File: src/rtl/instr_prefetch_queue_pkg.sv
// Shared definitions for the instruction prefetch queue: FSM state encoding,
// the halt opcode, the control-flow opcodes the CPU decodes to drive redirect,
// default geometry and a pointer-width helper.
// Optional feature macro: PFQ_HALT_STOP_EN (halt-instruction fetch stop).
package instr_prefetch_queue_pkg;

    // Fetch FSM states
    typedef enum logic [1:0] {
        IDLE   = 2'd0,
        FETCH  = 2'd1,
        HALTED = 2'd2
    } pfq_state_e;

    // Instruction that stops fetching when PFQ_HALT_STOP_EN is defined
    localparam logic [7:0] HALT_INSTR = 8'h00;

    // Control-flow opcodes (upper nibble of an instruction). The CPU decodes
    // these and answers with redirect/redirect_pc; the queue never decodes them.
    localparam logic [3:0] OPC_J   = 4'h1;
    localparam logic [3:0] OPC_JAL = 4'h2;
    localparam logic [3:0] OPC_BEQ = 4'h3;
    localparam logic [3:0] OPC_BNE = 4'h4;

    // Default geometry
    localparam int PFQ_DEPTH  = 4;
    localparam int PFQ_ADDR_W = 8;
    localparam int PFQ_DATA_W = 8;

    // Pointer width for a power-of-two FIFO depth (at least one bit)
    function automatic int ptr_width(input int depth);
        return (depth > 1) ? $clog2(depth) : 1;
    endfunction

endpackage

File: src/rtl/instr_prefetch_queue_fifo.sv
// pfq_fifo: DEPTH-entry circular buffer holding {instruction, pc} entries.
// Flush has priority over push and pop. The head entry and its valid flag are
// registered so the consumer sees flop outputs; the head reads as zero when
// the queue is empty.
module pfq_fifo
    import instr_prefetch_queue_pkg::*;
#(
    parameter int DEPTH = PFQ_DEPTH,
    parameter int WIDTH = PFQ_DATA_W + PFQ_ADDR_W,
    localparam int PTR_W = ptr_width(DEPTH),
    localparam int CNT_W = PTR_W + 1
) (
    input  logic             clk,
    input  logic             rst_n,
    input  logic             flush,
    input  logic             push,
    input  logic [WIDTH-1:0] push_data,
    input  logic             pop,
    output logic             head_valid,
    output logic [WIDTH-1:0] head_data,
    output logic [CNT_W-1:0] count
);

    logic [WIDTH-1:0] mem_q [DEPTH];
    logic [WIDTH-1:0] mem_d [DEPTH];
    logic [PTR_W-1:0] wr_ptr_q, wr_ptr_d;
    logic [PTR_W-1:0] rd_ptr_q, rd_ptr_d;
    logic [CNT_W-1:0] count_q, count_d;
    logic             head_valid_q, head_valid_d;
    logic [WIDTH-1:0] head_data_q, head_data_d;
    logic             do_push, do_pop, full;

    // Next-state for storage, pointers, occupancy and the registered head
    always_comb begin
        // NOTE: every signal assigned here gets a default first, so no path leaves it unassigned and no latch is inferred.
        mem_d    = mem_q;
        wr_ptr_d = wr_ptr_q;
        rd_ptr_d = rd_ptr_q;
        count_d  = count_q;

        full    = (count_q == CNT_W'(DEPTH));
        do_pop  = pop && (count_q != '0);
        do_push = push && (!full || do_pop);

        if (flush) begin
            wr_ptr_d = '0;
            rd_ptr_d = '0;
            count_d  = '0;
        end else begin
            if (do_push) begin
                mem_d[wr_ptr_q] = push_data;
                wr_ptr_d        = wr_ptr_q + PTR_W'(1);
            end
            if (do_pop) begin
                rd_ptr_d = rd_ptr_q + PTR_W'(1);
            end
            case ({do_push, do_pop})
                2'b10:   count_d = count_q + CNT_W'(1);
                2'b01:   count_d = count_q - CNT_W'(1);
                default: count_d = count_q;
            endcase
        end

        // Looking at next-cycle storage lets a push into an empty queue
        // appear at the head one cycle later without a separate bypass.
        head_valid_d = (count_d != '0);
        head_data_d  = head_valid_d ? mem_d[rd_ptr_d] : '0;
    end

    // Entry storage
    // NOTE: storage is deliberately not reset; the head is forced to zero while empty, so unwritten entries are never observable.
    always_ff @(posedge clk) begin
        mem_q <= mem_d;
    end

    // Pointers, occupancy and head registers with synchronous reset
    // NOTE: sequential state uses non-blocking assignments so every flop samples pre-edge values regardless of block ordering.
    always_ff @(posedge clk) begin
        if (!rst_n) begin
            wr_ptr_q     <= '0;
            rd_ptr_q     <= '0;
            count_q      <= '0;
            head_valid_q <= 1'b0;
            head_data_q  <= '0;
        end else begin
            wr_ptr_q     <= wr_ptr_d;
            rd_ptr_q     <= rd_ptr_d;
            count_q      <= count_d;
            head_valid_q <= head_valid_d;
            head_data_q  <= head_data_d;
        end
    end

    assign head_valid = head_valid_q;
    assign head_data  = head_data_q;
    assign count      = count_q;

endmodule

File: src/rtl/instr_prefetch_queue.sv
// instr_prefetch_queue: fetch front-end ahead of decode. Issues sequential
// instruction-memory reads while credit allows, buffers {instruction, pc} in
// pfq_fifo, and restarts the stream on redirect (flushing the queue and
// discarding the old stream's trailing response).
// Optional feature macro: PFQ_HALT_STOP_EN -- enqueuing HALT_INSTR stops
// fetching and raises halted until the next redirect.
module instr_prefetch_queue
    import instr_prefetch_queue_pkg::*;
#(
    parameter int DEPTH  = PFQ_DEPTH,
    parameter int ADDR_W = PFQ_ADDR_W,
    parameter int DATA_W = PFQ_DATA_W
) (
    input  logic              clk,
    input  logic              rst_n,
    output logic              imem_req,
    output logic [ADDR_W-1:0] imem_addr,
    input  logic              imem_valid,
    input  logic [DATA_W-1:0] imem_data,
    output logic              instr_valid,
    output logic [DATA_W-1:0] instr_data,
    output logic [ADDR_W-1:0] instr_pc,
    input  logic              instr_ready,
    input  logic              redirect,
    input  logic [ADDR_W-1:0] redirect_pc,
    output logic              halted
);

    localparam int PTR_W   = ptr_width(DEPTH);
    localparam int CNT_W   = PTR_W + 1;
    localparam int OCC_W   = CNT_W + 1;
    localparam int ENTRY_W = DATA_W + ADDR_W;

    pfq_state_e        state_q, state_d;
    logic              imem_req_q, imem_req_d;
    logic [ADDR_W-1:0] imem_addr_q, imem_addr_d;
    logic [ADDR_W-1:0] fetch_pc_q, fetch_pc_d;
    logic              inflight_q, inflight_d;        // response due this cycle
    logic [ADDR_W-1:0] inflight_pc_q, inflight_pc_d;  // PC of that response
    logic              drop_q, drop_d;                // old-stream response window
    logic              halted_q, halted_d;

    logic              fifo_head_valid;
    logic [ENTRY_W-1:0] fifo_head;
    logic [CNT_W-1:0]  fifo_count;
    logic              pop, resp_ok, push, halt_hit, credit_ok;
    logic [OCC_W-1:0]  occupancy;

    // Handshakes, response acceptance and request credit
    always_comb begin
        pop     = fifo_head_valid && instr_ready;
        resp_ok = imem_valid && inflight_q && !drop_q;
        push    = resp_ok && !redirect;
        // Entries already queued, plus the response arriving now, plus the
        // request on the bus this cycle: all of them will need a slot.
        occupancy = OCC_W'(fifo_count) + OCC_W'(inflight_q) + OCC_W'(imem_req_q);
        credit_ok = (occupancy < OCC_W'(DEPTH));
`ifdef PFQ_HALT_STOP_EN
        halt_hit = push && (imem_data == DATA_W'(HALT_INSTR));
`else
        halt_hit = 1'b0;
`endif
    end

    // Fetch FSM next state, request generation and redirect handling
    always_comb begin
        state_d       = state_q;
        imem_req_d    = 1'b0;
        imem_addr_d   = imem_addr_q;
        fetch_pc_d    = fetch_pc_q;
        inflight_d    = imem_req_q;
        inflight_pc_d = imem_addr_q;
        drop_d        = 1'b0;

        case (state_q)
            IDLE: begin
                state_d = FETCH;
            end
            FETCH: begin
                if (halt_hit) begin
                    state_d = HALTED;
                end else if (credit_ok) begin
                    imem_req_d  = 1'b1;
                    imem_addr_d = fetch_pc_q;
                    fetch_pc_d  = fetch_pc_q + ADDR_W'(1);
                end
            end
            HALTED: begin
                // No requests; a response already in flight still enqueues.
                state_d = HALTED;
            end
            default: begin
                state_d = IDLE;
            end
        endcase

        // Redirect overrides everything above; the request on the bus now
        // answers next cycle and belongs to the old stream, so it is dropped.
        if (redirect) begin
            state_d    = FETCH;
            imem_req_d = 1'b0;
            fetch_pc_d = redirect_pc;
            inflight_d = 1'b0;
            drop_d     = 1'b1;
        end

`ifdef PFQ_HALT_STOP_EN
        halted_d = (state_d == HALTED);
`else
        halted_d = 1'b0;
`endif
    end

    // FSM and registered fetch-side outputs
    always_ff @(posedge clk) begin
        if (!rst_n) begin
            state_q       <= IDLE;
            imem_req_q    <= 1'b0;
            imem_addr_q   <= '0;
            fetch_pc_q    <= '0;
            inflight_q    <= 1'b0;
            inflight_pc_q <= '0;
            drop_q        <= 1'b0;
            halted_q      <= 1'b0;
        end else begin
            state_q       <= state_d;
            imem_req_q    <= imem_req_d;
            imem_addr_q   <= imem_addr_d;
            fetch_pc_q    <= fetch_pc_d;
            inflight_q    <= inflight_d;
            inflight_pc_q <= inflight_pc_d;
            drop_q        <= drop_d;
            halted_q      <= halted_d;
        end
    end

    pfq_fifo #(
        .DEPTH (DEPTH),
        .WIDTH (ENTRY_W)
    ) u_fifo (
        .clk        (clk),
        .rst_n      (rst_n),
        .flush      (redirect),
        .push       (push),
        .push_data  ({imem_data, inflight_pc_q}),
        .pop        (pop),
        .head_valid (fifo_head_valid),
        .head_data  (fifo_head),
        .count      (fifo_count)
    );

    assign imem_req    = imem_req_q;
    assign imem_addr   = imem_addr_q;
    assign instr_valid = fifo_head_valid;
    assign instr_data  = fifo_head[ENTRY_W-1 -: DATA_W];
    assign instr_pc    = fifo_head[ADDR_W-1:0];
    assign halted      = halted_q;

endmodule

File: config.mk
export PLATFORM = ihp-sg13g2
export DESIGN_NAME = instr_prefetch_queue
export DESIGN_NICKNAME = d
export VERILOG_FILES = /design/src/rtl/instr_prefetch_queue_pkg.sv /design/src/rtl/instr_prefetch_queue_fifo.sv /design/src/rtl/instr_prefetch_queue.sv
export SDC_FILE = /design/constraint.sdc
export NUM_CORES = 1
export LEC_CHECK = 0
export BUFFER_PORTS_ARGS = -buffer_cell sg13g2_buf_2
export CORE_MARGIN = 20
export CORE_UTILIZATION = 50
export DETAILED_ROUTE_END_ITERATION = 10
export PLACE_DENSITY_LB_ADDON = 0.3
export RECOVER_POWER = 25
export SYNTH_ARGS = -nofsm -noshare
export SYNTH_HDL_FRONTEND = slang
export SYNTH_HIERARCHICAL = 1
export SYNTH_SLANG_ARGS = --single-unit
File: constraint.sdc
create_clock -name clk -period 5.35 [get_ports clk]
set_input_delay 0.8025 -clock clk [delete_from_list [all_inputs] [get_ports clk]]
set_output_delay 0.8025 -clock clk [all_outputs]
set_load 0.02 [all_outputs]
# [Word-level counts from Yosys, hierarchy flattened]
# Cells that the tools add are included.
[word_totals] reg_bits=117 in_bits=21 out_inout_bits=27 wordCells=78
[op_classes] n_addsub=7 magnitude_cmp=4 n_eq_ne=6 muxes=19 bitwise=4 n_reduce_logical=21
[ops] op="two-way mux 64 bit" count=2
[ops] op="bitwise mux 64 bit" count=1
[ops] op="two-way mux 16 bit" count=3
[ops] op="binary-select mux 16 bit (select 2 bit)" count=1
[ops] op="demux 16 bit (select 2 bit)" count=1
[ops] op="two-way mux 8 bit" count=3
[ops] op="adder 8 x 1 -> 8 bit, second input constant" count=1
[ops] op="logical AND 1 bit" count=7
[ops] op="greater-or-equal comparator 3 bit, second input constant" count=2
[ops] op="NOT 2 -> 3 bit" count=2
[ops] op="case mux 2 bit (3 select lines)" count=1
[ops] op="case mux 3 bit (2 select lines)" count=1
[ops] op="AND reduction 2 bit" count=3
[ops] op="nonzero test 3 bit" count=2
[ops] op="adder 2 x 1 -> 2 bit, second input constant" count=2
[ops] op="adder 3 x 1 -> 4 bit" count=1
[ops] op="adder 4 x 1 -> 4 bit" count=1
[ops] op="== test 2 x 1 -> 1 bit, second input constant" count=2
[ops] op="== test 2 bit, second input constant" count=2
[ops] op="< comparator 4 x 3 -> 1 bit, second input constant" count=1
[ops] op="two-way mux 2 bit" count=2
[ops] op="nonzero test 2 bit" count=2
[ops] op="adder 3 x 1 -> 3 bit, second input constant" count=1
[ops] op="== test 3 bit, second input constant" count=1
[ops] op="11 further kinds" count=16

# [Longest topological paths before layout]
# Gate-level depths: netlist (run 1).
[depth] word_depth=11 depth_mapped=11 depth_no_buf=9

# [Cells and area by module]
# Netlist (run 1), hierarchy kept.
[by_module_without_submodules] mod="pfq_fifo" n_inst=1 cells_each=413 area_each_um2=7707.0 seq_area_each_um2=4311.0
[by_module_without_submodules] mod="instr_prefetch_queue" n_inst=1 cells_each=153 area_each_um2=2616.4 seq_area_each_um2=1420.7

# [Worst setup path before layout (run 1)]
# No wires, ideal clock.
[synth_timing] path_kind="input to register" start="input redirect" end="register u_fifo.head_data_q[12] (netlist: u_fifo/head_data[12])" setup_ns=0.126 arrival_time_ns=2.176 required_time_ns=5.224 setup_slack_ns=3.048 stages=10 n_path_buf=2 path_cell_list="inv_1 > buf_1 > and4_1 > nor2b_1 > nand4_1 > and2_1 > buf_4 > a221oi_1 > a22oi_1 > a21oi_1"
[synth_via] elab_chain_cells=8 word_cells_on_any_way=16 cone_classes="eq/ne (2); mux (8); bitwise (1); reduce/logical (5)"
[synth_rtl] item="from (decl)" line_no="instr_prefetch_queue.sv:24" source="input logic redirect,"
[synth_rtl] item="logical NOT 1 bit (*)" line_no="instr_prefetch_queue.sv:53" source="push = resp_ok && !redirect;"
[synth_rtl] item="logical AND 1 bit (*)" line_no="instr_prefetch_queue.sv:53"
[synth_rtl] item="via push" line_no="instr_prefetch_queue.sv:46" source="logic pop, resp_ok, push, halt_hit, credit_ok;"
[synth_rtl] item="logical AND 1 bit (*)" line_no="instr_prefetch_queue_fifo.sv:43" source="do_push = push && (!full || do_pop);"
[synth_rtl] item="== test 2 x 1 -> 1 bit, or another cell as far along" line_no="instr_prefetch_queue_fifo.sv:57" source="case ({do_push, do_pop})"
[synth_rtl] item="case mux 3 bit (2 select lines) or two-way mux 64 bit (tied branches)" line_no="instr_prefetch_queue_fifo.sv:57, instr_prefetch_queue_fifo.sv:45"
[synth_rtl] item="two-way mux 3 bit or binary-select mux 16 bit (select 2 bit) (tied branches)" line_no="instr_prefetch_queue_fifo.sv:45, instr_prefetch_queue_fifo.sv:67"
[synth_rtl] item="nonzero test 3 bit or two-way mux 16 bit (tied branches)" line_no="instr_prefetch_queue_fifo.sv:66, instr_prefetch_queue_fifo.sv:67"
[synth_rtl] item="AND reduction 2 bit (no source line) or two-way mux 16 bit (tied branches)"
[synth_rtl] item="to (signal assigned)" line_no="instr_prefetch_queue_fifo.sv:90" source="head_data_q <= head_data_d;"
[synth_rtl] item="to (decl)" line_no="instr_prefetch_queue_fifo.sv:30" source="logic [WIDTH-1:0] head_data_q, head_data_d;"
# The timed path passes the listed nets; every way through them passes the cells marked *. The select of a mux whose other input is x is not followed.
# A chain may end at the register's enable or synchronous reset.

# [Final worst setup path (run 1)]
[layout_timing] start="input redirect" end="register u_fifo.head_data_q[9] (netlist: u_fifo/head_data[9])"
# The elaborated chain is that of the path after synthesis.

==> flow_summary.json, run 1 <==
{
  "std_cell_rows": 37,
  "drc_errors": 0,
  "routed-via-count": 4713,
  "cts_setup_buffers": 0,
  "syn_area_per_cell_um2": 18.2,
  "io_buffers": 46,
  "critical_path_arrival_ps": 2620,
  "rsz0062_at_grt": "false",
  "muxShareOfSynthArea_pct": 7.38,
  "layout-drive-gt1-share_pct": 12.1,
  "grt_pass1_wl_um": 30500,
  "peakVddDrop_uv": 2410,
  "fmax_mhz": 418,
  "synth_top_cell_area_share_pct": 55.5,
  "ctsHtreeMaxLevel": 5,
  "start_util_pct": 51.4,
  "vias_per_cell": 5.93,
  "cp_max_fo": 8,
  "finalWirelength_um": 19300,
  "ctsLongestPathBuffers": 3,
  "cts.repair.resized": 0,
  "die_h_um": 184,
  "overflow": 0,
  "cp.required_ps": 5580,
  "synthTopCellsByArea": "dfrbpq_1, mux2_1, o21ai_1",
  "violations": "max-fanout violations",
  "grt_max_degree": 17,
  "core_area_mm2": 0.0201,
  "synth_ff_type": "dfrbpq_1",
  "num_antenna_cells": 0,
  "final_util_pct": 65.2,
  "synthDistinctLibCells": 35,
  "nNetsFinal": 807,
  "yosysMostFrequentCell": "dfrbpq_1",
  "wl_metal4_um": 882,
  "ant_nets": 0,
  "numCtsBuffers": 49,
  "grt_usage_pct": 7.83,
  "n_tap_cell": 0,
  "maxSlewHeadroom_pct": 86.5,
  "worstSetupPathType": "in2reg",
  "dieArea_mm2": 0.0337,
  "dr.pass1.iters": 4,
  "dpl-instance-area_mm2": 0.0116,
  "placed_cells": 735,
  "fin_area_mm2": 0.0131,
  "min_path_type": "reg2reg",
  "hold_buffers": 0,
  "wl_metal3_um": 8110,
  "gp_congestion": 0.499,
  "yosys.area_share.simple_pct": 15.8,
  "synthToLayoutAreaGrowth_pct": 26.7,
  "setup_viol": 0,
  "mappedNetlistArea_mm2": 0.0103,
  "root_buffer": "buf_8",
  "period_share_pct": 44.7,
  "synth_comb_area_leader": "simple AND/OR/NAND/NOR gates",
  "synth_compound_gate_area_share_pct": 14.2,
  "cp.buffers_inverters": 3,
  "yosys_warnings": 4,
  "clk_pin_slew_ps": 30,
  "ys_seq_area_share_pct": 55.5,
  "cts.sink_count": 117,
  "final-instance-count-excl-fill": 795,
  "die_x_um": 184,
  "maxCapViolCount": 0,
  "grt_pass1_vias": 4624,
  "p_leak_uw": 0.520,
  "synth_xor_area_share_pct": 0.703,
  "cts_tree": "built",
  "tns_ps": 0,
  "ys_ff_latch": 117,
  "hold_viol": 0,
  "io_pins": 48,
  "outcome": "finished, violations left",
  "slowest_delay_ps": 280,
  "yosys.area.top_type": "dfrbpq_1",
  "layout_min_cycle_time_ps": 2390,
  "power_density_mw_per_mm2": 191,
  "slew_violations": 0,
  "crit_chain": "buf_1 > inv_1 > and4_1 > nand2b_1 > nor4_2 > nor2_1 > buf_1 > a221oi_1 > o21ai_1 > a21oi_1",
  "wl_per_cell_um": 24.3,
  "crit_top_cell": "buf_1",
  "critPathLaunchType": "primary input",
  "clock_skew_ps": 12.6,
  "crit_slowest_cell": "and4_1",
  "drt-initial-drc-count": 242,
  "drv_fanout": 1,
  "tightest_slew_ps": 339,
  "crit_path_end_kind": "flip-flop",
  "syn_inst": 566,
  "drt-metal2-wl_um": 10300,
  "clk_latency_ps": 370,
  "antenna_found_initial": 0,
  "yosys-top-cells-count": "dfrbpq_1, o21ai_1, inv_1, mux2_1, a21oi_1",
  "dp_hpwl_um": 14000,
  "cp_top_family": "simple AND/OR/NAND/NOR gates"
}
[per-layer routing]
metal	share of wire (%)	vias up	global-route usage, %
Metal5	0.17	-	0
Metal4	4.6	4	0.0537
Metal1	-	2414	-
Metal2	53	2158	20.9
Metal3	42	137	11.5
[sequential cells by signal (all words and copies together), names as in the netlist, 2 cells and up]
register / flops
u_fifo/count: 3
inflight_pc_q: 8
fetch_pc_q: 8
u_fifo/wr_ptr_q: 2
state_q: 2
imem_addr: 8
u_fifo/rd_ptr_q: 2
u_fifo/mem_q: 64
u_fifo/head_data: 16
[cell usage in the layout (no fill, tap or decap)]
cell type,n
buf_8,33
xor2_1,2
or2_2,1
tielo,1
dfrbpq_1,117
nand2_1,34
and2_1,15
buf_2,40
nor2b_1,6
a22oi_1,16
nor3_1,20
nor4_2,3
o21ai_1,58
buf_1,50
nand4_1,3
and4_1,6
nand3_1,14
or2_1,7
mux2_1,42
inv_1,65
nor2_1,23
nand2b_1,5
nand3b_1,12
nor4_1,4
and3_1,7
tiehi,117
a21o_1,1
nor3_2,3
xnor2_1,3
a21oi_1,38
a221oi_1,28
or3_1,5
buf_16,16
[power breakdown]
part	total, uW	switching [uW]	internal [uW]
logic	61.8	39.1	22.6
clock network	1240	353	890
registers	1200	7.44	1190
total	2500	400	2100
[kinds of logic (layout without fill, tap and decap cells)]
logic type      count (synthesis)  in the layout
compound gates                141            141
xor+xnor                        5              5
buf+inv                        90            204
flops                         117            117
mux                            42             42
other cells                     3            118
simple gates                  168            168
[worst register-to-register path: cells and delay by family (launching register included)]
family	cells	stage delay, ps
compound gates	4	620
simple gates	3	600
buf+inv	2	410
flops	1	180
[through the flow]
stage	hold WS [ps]	setup WS (ps)	power, uW
after floorplan	273	3050	1240
after global routing	293	2790	2570
final	285	2960	2500
after CTS	286	3070	2510
after detailed placement	282	2700	1260
after global placement	279	2770	1260
[final cells by class]
type                            instances  area [um2]
Clock buffer                           49        1500
Clock inverter                         11        59.9
Fill cell                             977        6990
Inverter                               54         294
Multi-Input combinational cell        356        3910
Sequential cell                       117        5730
Tie cell                              118         856
Timing Repair Buffer                   90         726
[worst paths after layout]
path	from	endpoint	slack [ps]	depth (start not counted)
setup / recovery	redirect	u_fifo/head_data[9]	2960	10
hold / removal	imem_addr[6]	inflight_pc_q[6]	280	1
setup reg to reg	u_fifo/count[2]	u_fifo/head_data[9]	3430	9
hold reg to reg	imem_addr[6]	inflight_pc_q[6]	280	1
No activity file was read; power rests on OpenSTA's default activity.
==> run 2, diff against run 1 <==
--- a/config.mk
+++ b/config.mk
@@ -5,6 +5,7 @@
 export SDC_FILE = /design/constraint.sdc
 export NUM_CORES = 1
 export LEC_CHECK = 0
+export ABC_AREA = 1
 export BUFFER_PORTS_ARGS = -buffer_cell sg13g2_buf_2
 export CORE_MARGIN = 20
 export CORE_UTILIZATION = 50
==> constraint.sdc (replaced) <==
create_clock -name clk -period 2.1 [get_ports clk]
set_input_delay 0.315 -clock clk [delete_from_list [all_inputs] [get_ports clk]]
set_output_delay 0.315 -clock clk [all_outputs]
set_load 0.02 [all_outputs]
==> run 2 against run 1 <==
Effect of this change: the flow still finishes with violations (max-fanout violations); combinational power grew to 2.6 times the previous value; worst hold slack got worse by 150 ps; wire length grew 5.3%; critical path depth increased by 2; sequential power rose to 2.6 times the previous value; die area rose by 1.9%; area after synthesis increased by 2.4%; register-to-register slack got worse by 3100 ps; synthesized cell count is 24% higher; count of clock-buffer cells in the layout unchanged; sequential share of layout area fell by 1.0 points; worst setup slack lost 2600 ps; largest cell class unchanged.
==> flow_summary.json, run 2 <==
{
  "gp_congestion": 0.500,
  "die_x_um": 185,
  "grt_pass1_vias": 5266,
  "ys_seq_area_share_pct": 54.2,
  "syn_inst": 701,
  "tightest_slew_ps": 425,
  "drc_errors": 0,
  "setup_viol": 0,
  "slowest_delay_ps": 350,
  "dieArea_mm2": 0.0344,
  "mappedNetlistArea_mm2": 0.0106,
  "drv_fanout": 1,
  "num_antenna_cells": 0,
  "synth_top_cell_area_share_pct": 54.2,
  "nFillCells": 1037,
  "power_uw": 6400,
  "n_tap_cell": 0,
  "routed-via-count": 5239,
  "mostFrequentLayoutCells": "nand2_1, dfrbpq_1, tiehi, inv_1, nand3_1",
  "p_leak_uw": 0.507,
  "ctsHtreeMaxLevel": 5,
  "cts.sink_count": 117,
  "antenna_found_initial": 0,
  "core_area_mm2": 0.0203,
  "crit_chain": "nor2_2 > nand2_1 > nand3_1 > nand2b_1 > nand2_1 > nor2_1 > buf_1 > buf_1 > a21oi_1 > nand2_1 > nand2_1 > nor2_1",
  "root_buffer": "buf_8",
  "critPathLaunchType": "flip-flop",
  "crit_top_cell": "nand2_1",
  "reg2reg_to": "u_fifo/head_data[6]",
  "numCtsBuffers": 49,
  "synthDistinctLibCells": 27,
  "hp-start": "redirect_pc[0]",
  "maxCapViolCount": 0,
  "wl_metal4_um": 1280,
  "min_path_type": "in2reg",
  "clock_skew_ps": 5.88,
  "max_flop_register": "u_fifo/mem_q",
  "cts.repair.resized": 0,
  "cts_setup_buffers": 0,
  "fmax_mhz": 568,
  "hold_buffers": 0,
  "vias_per_cell": 5.59,
  "mostFrequentLayoutCell": "nand2_1",
  "pre_cts_ws_ps": 202,
  "period_share_pct": 83.8,
  "dr.pass1.iters": 5,
  "power_density_mw_per_mm2": 478,
  "io_buffers": 46,
  "synth_ff_type": "dfrbpq_1",
  "rsz0062_at_grt": "false",
  "io_pins": 48,
  "hold_depth": 3,
  "finalWirelength_um": 20400,
  "layout_min_cycle_time_ps": 1760,
  "cp_top_family": "simple AND/OR/NAND/NOR gates",
  "std_cell_rows": 37,
  "ant_nets": 0,
  "r2r_start": "u_fifo/count[0]",
  "crit_path_end_kind": "flip-flop",
  "ys_ff_latch": 117,
  "layout-drive-gt1-share_pct": 11.0,
  "overflow": 0,
  "slew_violations": 0,
  "yosysMostFrequentCell": "nand2_1",
  "largest_reg_flops": 64,
  "cp.buffers_inverters": 2,
  "grt_max_degree": 17,
  "die_h_um": 185,
  "synthTopCellsByArea": "dfrbpq_1, nand2_1, nand3_1",
  "clk_pin_slew_ps": 20,
  "nNetsFinal": 950,
  "worstSetupPathType": "reg2reg",
  "wl_per_cell_um": 21.7,
  "hold_end": "fetch_pc_q[0]",
  "violations": "max-fanout violations",
  "grt_usage_pct": 8.20,
  "cp_max_fo": 8,
  "ctsLongestPathBuffers": 3,
  "r2r_setup_slack_ps": 340,
  "drt-metal2-wl_um": 10500,
  "synthToLayoutAreaGrowth_pct": 26.7,
  "layout_setup_ws_ps": 340,
  "crit_slowest_cell": "nor2_1",
  "rr_worst_depth": 12,
  "tns_ps": 0,
  "maxSlewHeadroom_pct": 83.0,
  "start_util_pct": 52.1,
  "clk_latency_ps": 360,
  "drt-initial-drc-count": 273,
  "cts_tree": "built",
  "outcome": "finished, violations left",
  "dp_hpwl_um": 15000,
  "cp.required_ps": 2330,
  "yosys_warnings": 4,
  "yosys.area.top_type": "dfrbpq_1",
  "yosys-top-cells-count": "nand2_1, dfrbpq_1, nand3_1, inv_1, nand2b_1",
  "grt_pass1_wl_um": 32600,
  "critical_path_arrival_ps": 1990,
  "peakVddDrop_uv": 10200,
  "hold_viol": 0,
  "syn_area_per_cell_um2": 15.1,
  "wl_metal3_um": 8570
}
-- run 2: cell count changes in the layout (fill, tap and decap cells not counted), moves of 39 or more --
cell	before	now
nand2_1	34	164
nand3_1	14	83
o21ai_1	58	9
mux2_1	42	0
nand2b_1	5	44
-- run 2: logic make-up after synthesis --
kind of cell,after synthesis,synth area share (%)
DFF,117,54.2
AOI/OAI and AO/OA,48,4.17
and+or+nand+nor,417,33.9
buffers and inverters,113,7.12
other,3,0.206
xor gates and xnor gates,3,0.412
-- run 2: stage by stage --
step	util, %	area, um2	std cells	hold slack [ps]
2_1_floorplan	-	11400	816	239
5_1_grt	66.0	13400	938	122
6_report	66.0	13400	938	133
4_1_cts	66.3	13400	938	122
3_5_place_dp	58.6	11900	878	257
3_3_place_gp	58.6	11900	878	253
-- run 2: per-layer routing --
| layer | track usage, % | vias to the layer above | part of all wire [%] |
|---|---|---|---|
| Metal1 | - | 2672 | - |
| Metal2 | 21.0 | 2323 | 51 |
| Metal3 | 12.4 | 238 | 42 |
| Metal4 | 0.500 | 6 | 6.3 |
| Metal5 | 0 | - | 0.14 |
-- run 2: worst max path at each step --
| stage | startpoint | cells after the start | to |
|---|---|---|---|
| after global routing | u_fifo/count[0] | 12 | u_fifo/head_data[8] |
| final | u_fifo/count[0] | 12 | u_fifo/head_data[6] |
| after CTS | u_fifo/count[0] | 12 | u_fifo/head_data[6] |
| after floorplan | redirect | 12 | u_fifo/head_data[15] |
| after global placement | redirect | 13 | u_fifo/head_data[1] |
| after detailed placement | redirect | 13 | u_fifo/head_data[1] |
-- run 2: area by class of cell --
type	instances	area, um2	share of cell area (%)
Tie cell	118	856	6.40
Clock inverter	11	59.9	0.447
Timing Repair Buffer	99	766	5.72
Clock buffer	49	1500	11.2
Multi-Input combinational cell	468	4060	30.3
Inverter	76	417	3.12
Sequential cell	117	5730	42.8
-- run 2: report_power, final --
group / internal [uW] / switching [uW]
clock: 2270 / 883
combinational: 48.5 / 111
sequential: 3070 / 18.1
-- run 2: worst min-delay path, cell delays in order --
cell and delay [ps]:
buf_2 60, nand2_1 40, o21ai_1 50
==> run 3, diff against run 2 <==
==> constraint.sdc (replaced) <==
create_clock -name clk -period 1.83 [get_ports clk]
set_input_delay 0.2745 -clock clk [delete_from_list [all_inputs] [get_ports clk]]
set_output_delay 0.2745 -clock clk [all_outputs]
set_load 0.02 [all_outputs]
==> run 3 against run 2 <==
Effect of this change: the run still ends with max-fanout violations unresolved; flip-flop and latch count stayed put; worst hold slack worse by 50 ps; worst setup slack worse by 140 ps; first-iteration DRC count up 12%; global-route usage hardly changed.
==> flow_summary.json, run 3 (synthesized netlist as in run 2, its figures left out) <==
{
  "outcome": "finished, violations left",
  "violations": "max-fanout violations",
  "tns_ps": 0,
  "hold_ws_ps": 83.7,
  "n_tap_cell": 0,
  "clk_latency_ps": 370,
  "cp_max_fo": 8,
  "ant_nets": 0,
  "drv_fanout": 1,
  "maxSlewHeadroom_pct": 81.3,
  "rsz0062_at_grt": "false",
  "hp-start": "redirect_pc[0]",
  "largest_reg_flops": 64,
  "start_util_pct": 52.1,
  "r2r_start": "u_fifo/count[0]",
  "std_cell_rows": 37,
  "synthToLayoutAreaGrowth_pct": 27.1,
  "finalWirelength_um": 20200,
  "hold_viol": 0,
  "mostFrequentLayoutCell": "nand2_1",
  "ctsLongestPathBuffers": 3,
  "dieArea_mm2": 0.0344,
  "crit_start": "u_fifo/count[0]",
  "drc_errors": 0,
  "layout-drive-gt1-share_pct": 11.1,
  "grt_usage_pct": 8.17,
  "clk_pin_slew_ps": 20,
  "min_path_type": "in2reg",
  "overflow": 0,
  "tightest_slew_ps": 470,
  "wl_metal4_um": 1190,
  "layout_min_cycle_time_ps": 1630,
  "setup_viol": 0,
  "power_density_mw_per_mm2": 546,
  "seqCellArea_mm2": 0.00573,
  "cts.repair.resized": 0,
  "numCtsBuffers": 49,
  "grt_pass1_wl_um": 32300,
  "crit_path_end_kind": "flip-flop",
  "hold_buffers": 0,
  "gp_congestion": 0.501,
  "vias_per_cell": 5.50,
  "slew_violations": 0,
  "core_area_mm2": 0.0203,
  "layout_setup_ws_ps": 196,
  "antenna_found_initial": 0,
  "maxCapViolCount": 0,
  "wl_per_cell_um": 21.4,
  "dr.pass1.iters": 4,
  "cp.required_ps": 2070,
  "fmax_mhz": 612,
  "io_pins": 48,
  "io_buffers": 46,
  "cts.sink_count": 117,
  "ctsHtreeMaxLevel": 5,
  "multi_input_area_mm2": 0.00406,
  "drt-initial-drc-count": 307,
  "clock_skew_ps": 5.76,
  "die_h_um": 185,
  "wl_metal3_um": 8290,
  "num_antenna_cells": 0,
  "mostFrequentLayoutCells": "nand2_1, dfrbpq_1, tiehi, inv_1, nand3_1",
  "nFillCells": 1052,
  "root_buffer": "buf_8",
  "pre_cts_ws_ps": 82.7,
  "cts_tree": "built",
  "period_share_pct": 89.3,
  "peakVddDrop_uv": 25900,
  "p_leak_uw": 0.504,
  "critPathLaunchType": "flip-flop",
  "die_x_um": 185,
  "critical_path_arrival_ps": 1880,
  "routed-via-count": 5185,
  "drt-metal2-wl_um": 10700,
  "worstSetupPathType": "reg2reg",
  "dp_hpwl_um": 15000,
  "cts_setup_buffers": 0,
  "nNetsFinal": 954,
  "grt_pass1_vias": 5233,
  "grt_max_degree": 17,
  "max_flop_register": "u_fifo/mem_q"
}
==> run 3: changes by cell type in the layout (fill, tap and decap cells not counted) <==
cell and delta:
buf_2 +1, buf_1 +2, buf_8 +1
==> run 3: cell type report <==
type                            instances  area share [%]
Clock buffer                           49            11.2
Clock inverter                         11           0.446
Inverter                               76            3.11
Multi-Input combinational cell        468            30.2
Sequential cell                       117            42.7
Tie cell                              118            6.37
Timing Repair Buffer                  103            6.05
==> run 3: worst max-delay path, stage by stage (launching register included) <==
cell	delay, ps
dfrbpq_1	230
nor2_2	110
nand2_1	70
nand3_1	100
nand2b_1	70
nand2_1	70
nor2_1	370
buf_1	250
a21oi_1	70
nand2_1	60
nand2_2	50
nor2_2	40
==> run 3: power by group <==
group | switching, uW | internal [uW]
clock | 1000 | 2600
sequential | 20.7 | 3520
combinational | 126 | 56.6
==> run 3: stage by stage <==
| stage | cells | instance area (um2) | utilization, % | total power, uW |
|---|---|---|---|---|
| 2_1_floorplan | 816 | 11400 | - | 3690 |
| 3_3_place_gp | 882 | 11900 | 58.8 | 3740 |
| 3_5_place_dp | 882 | 11900 | 58.8 | 3750 |
| 4_1_cts | 942 | 13500 | 66.5 | 7370 |
| 5_1_grt | 942 | 13400 | 66.3 | 7550 |
| 6_report | 942 | 13400 | 66.3 | 7330 |
==> run 3: path summary, 6_finish.rpt <==
check	end	slack, ps	cells after the start
setup / recovery	u_fifo/head_data[13]	200	11
hold reg to reg	state_q[1]	260	1
hold / removal	fetch_pc_q[0]	80	3
setup reg to reg	u_fifo/head_data[13]	200	11
==> run 3: metal layers <==
| layer | part of all wire (%) | global-route usage, % |
|---|---|---|
| Metal2 | 53 | 21.6 |
| Metal3 | 41 | 12.0 |
| Metal4 | 5.9 | 0.263 |
| Metal5 | 0.13 | 0 |
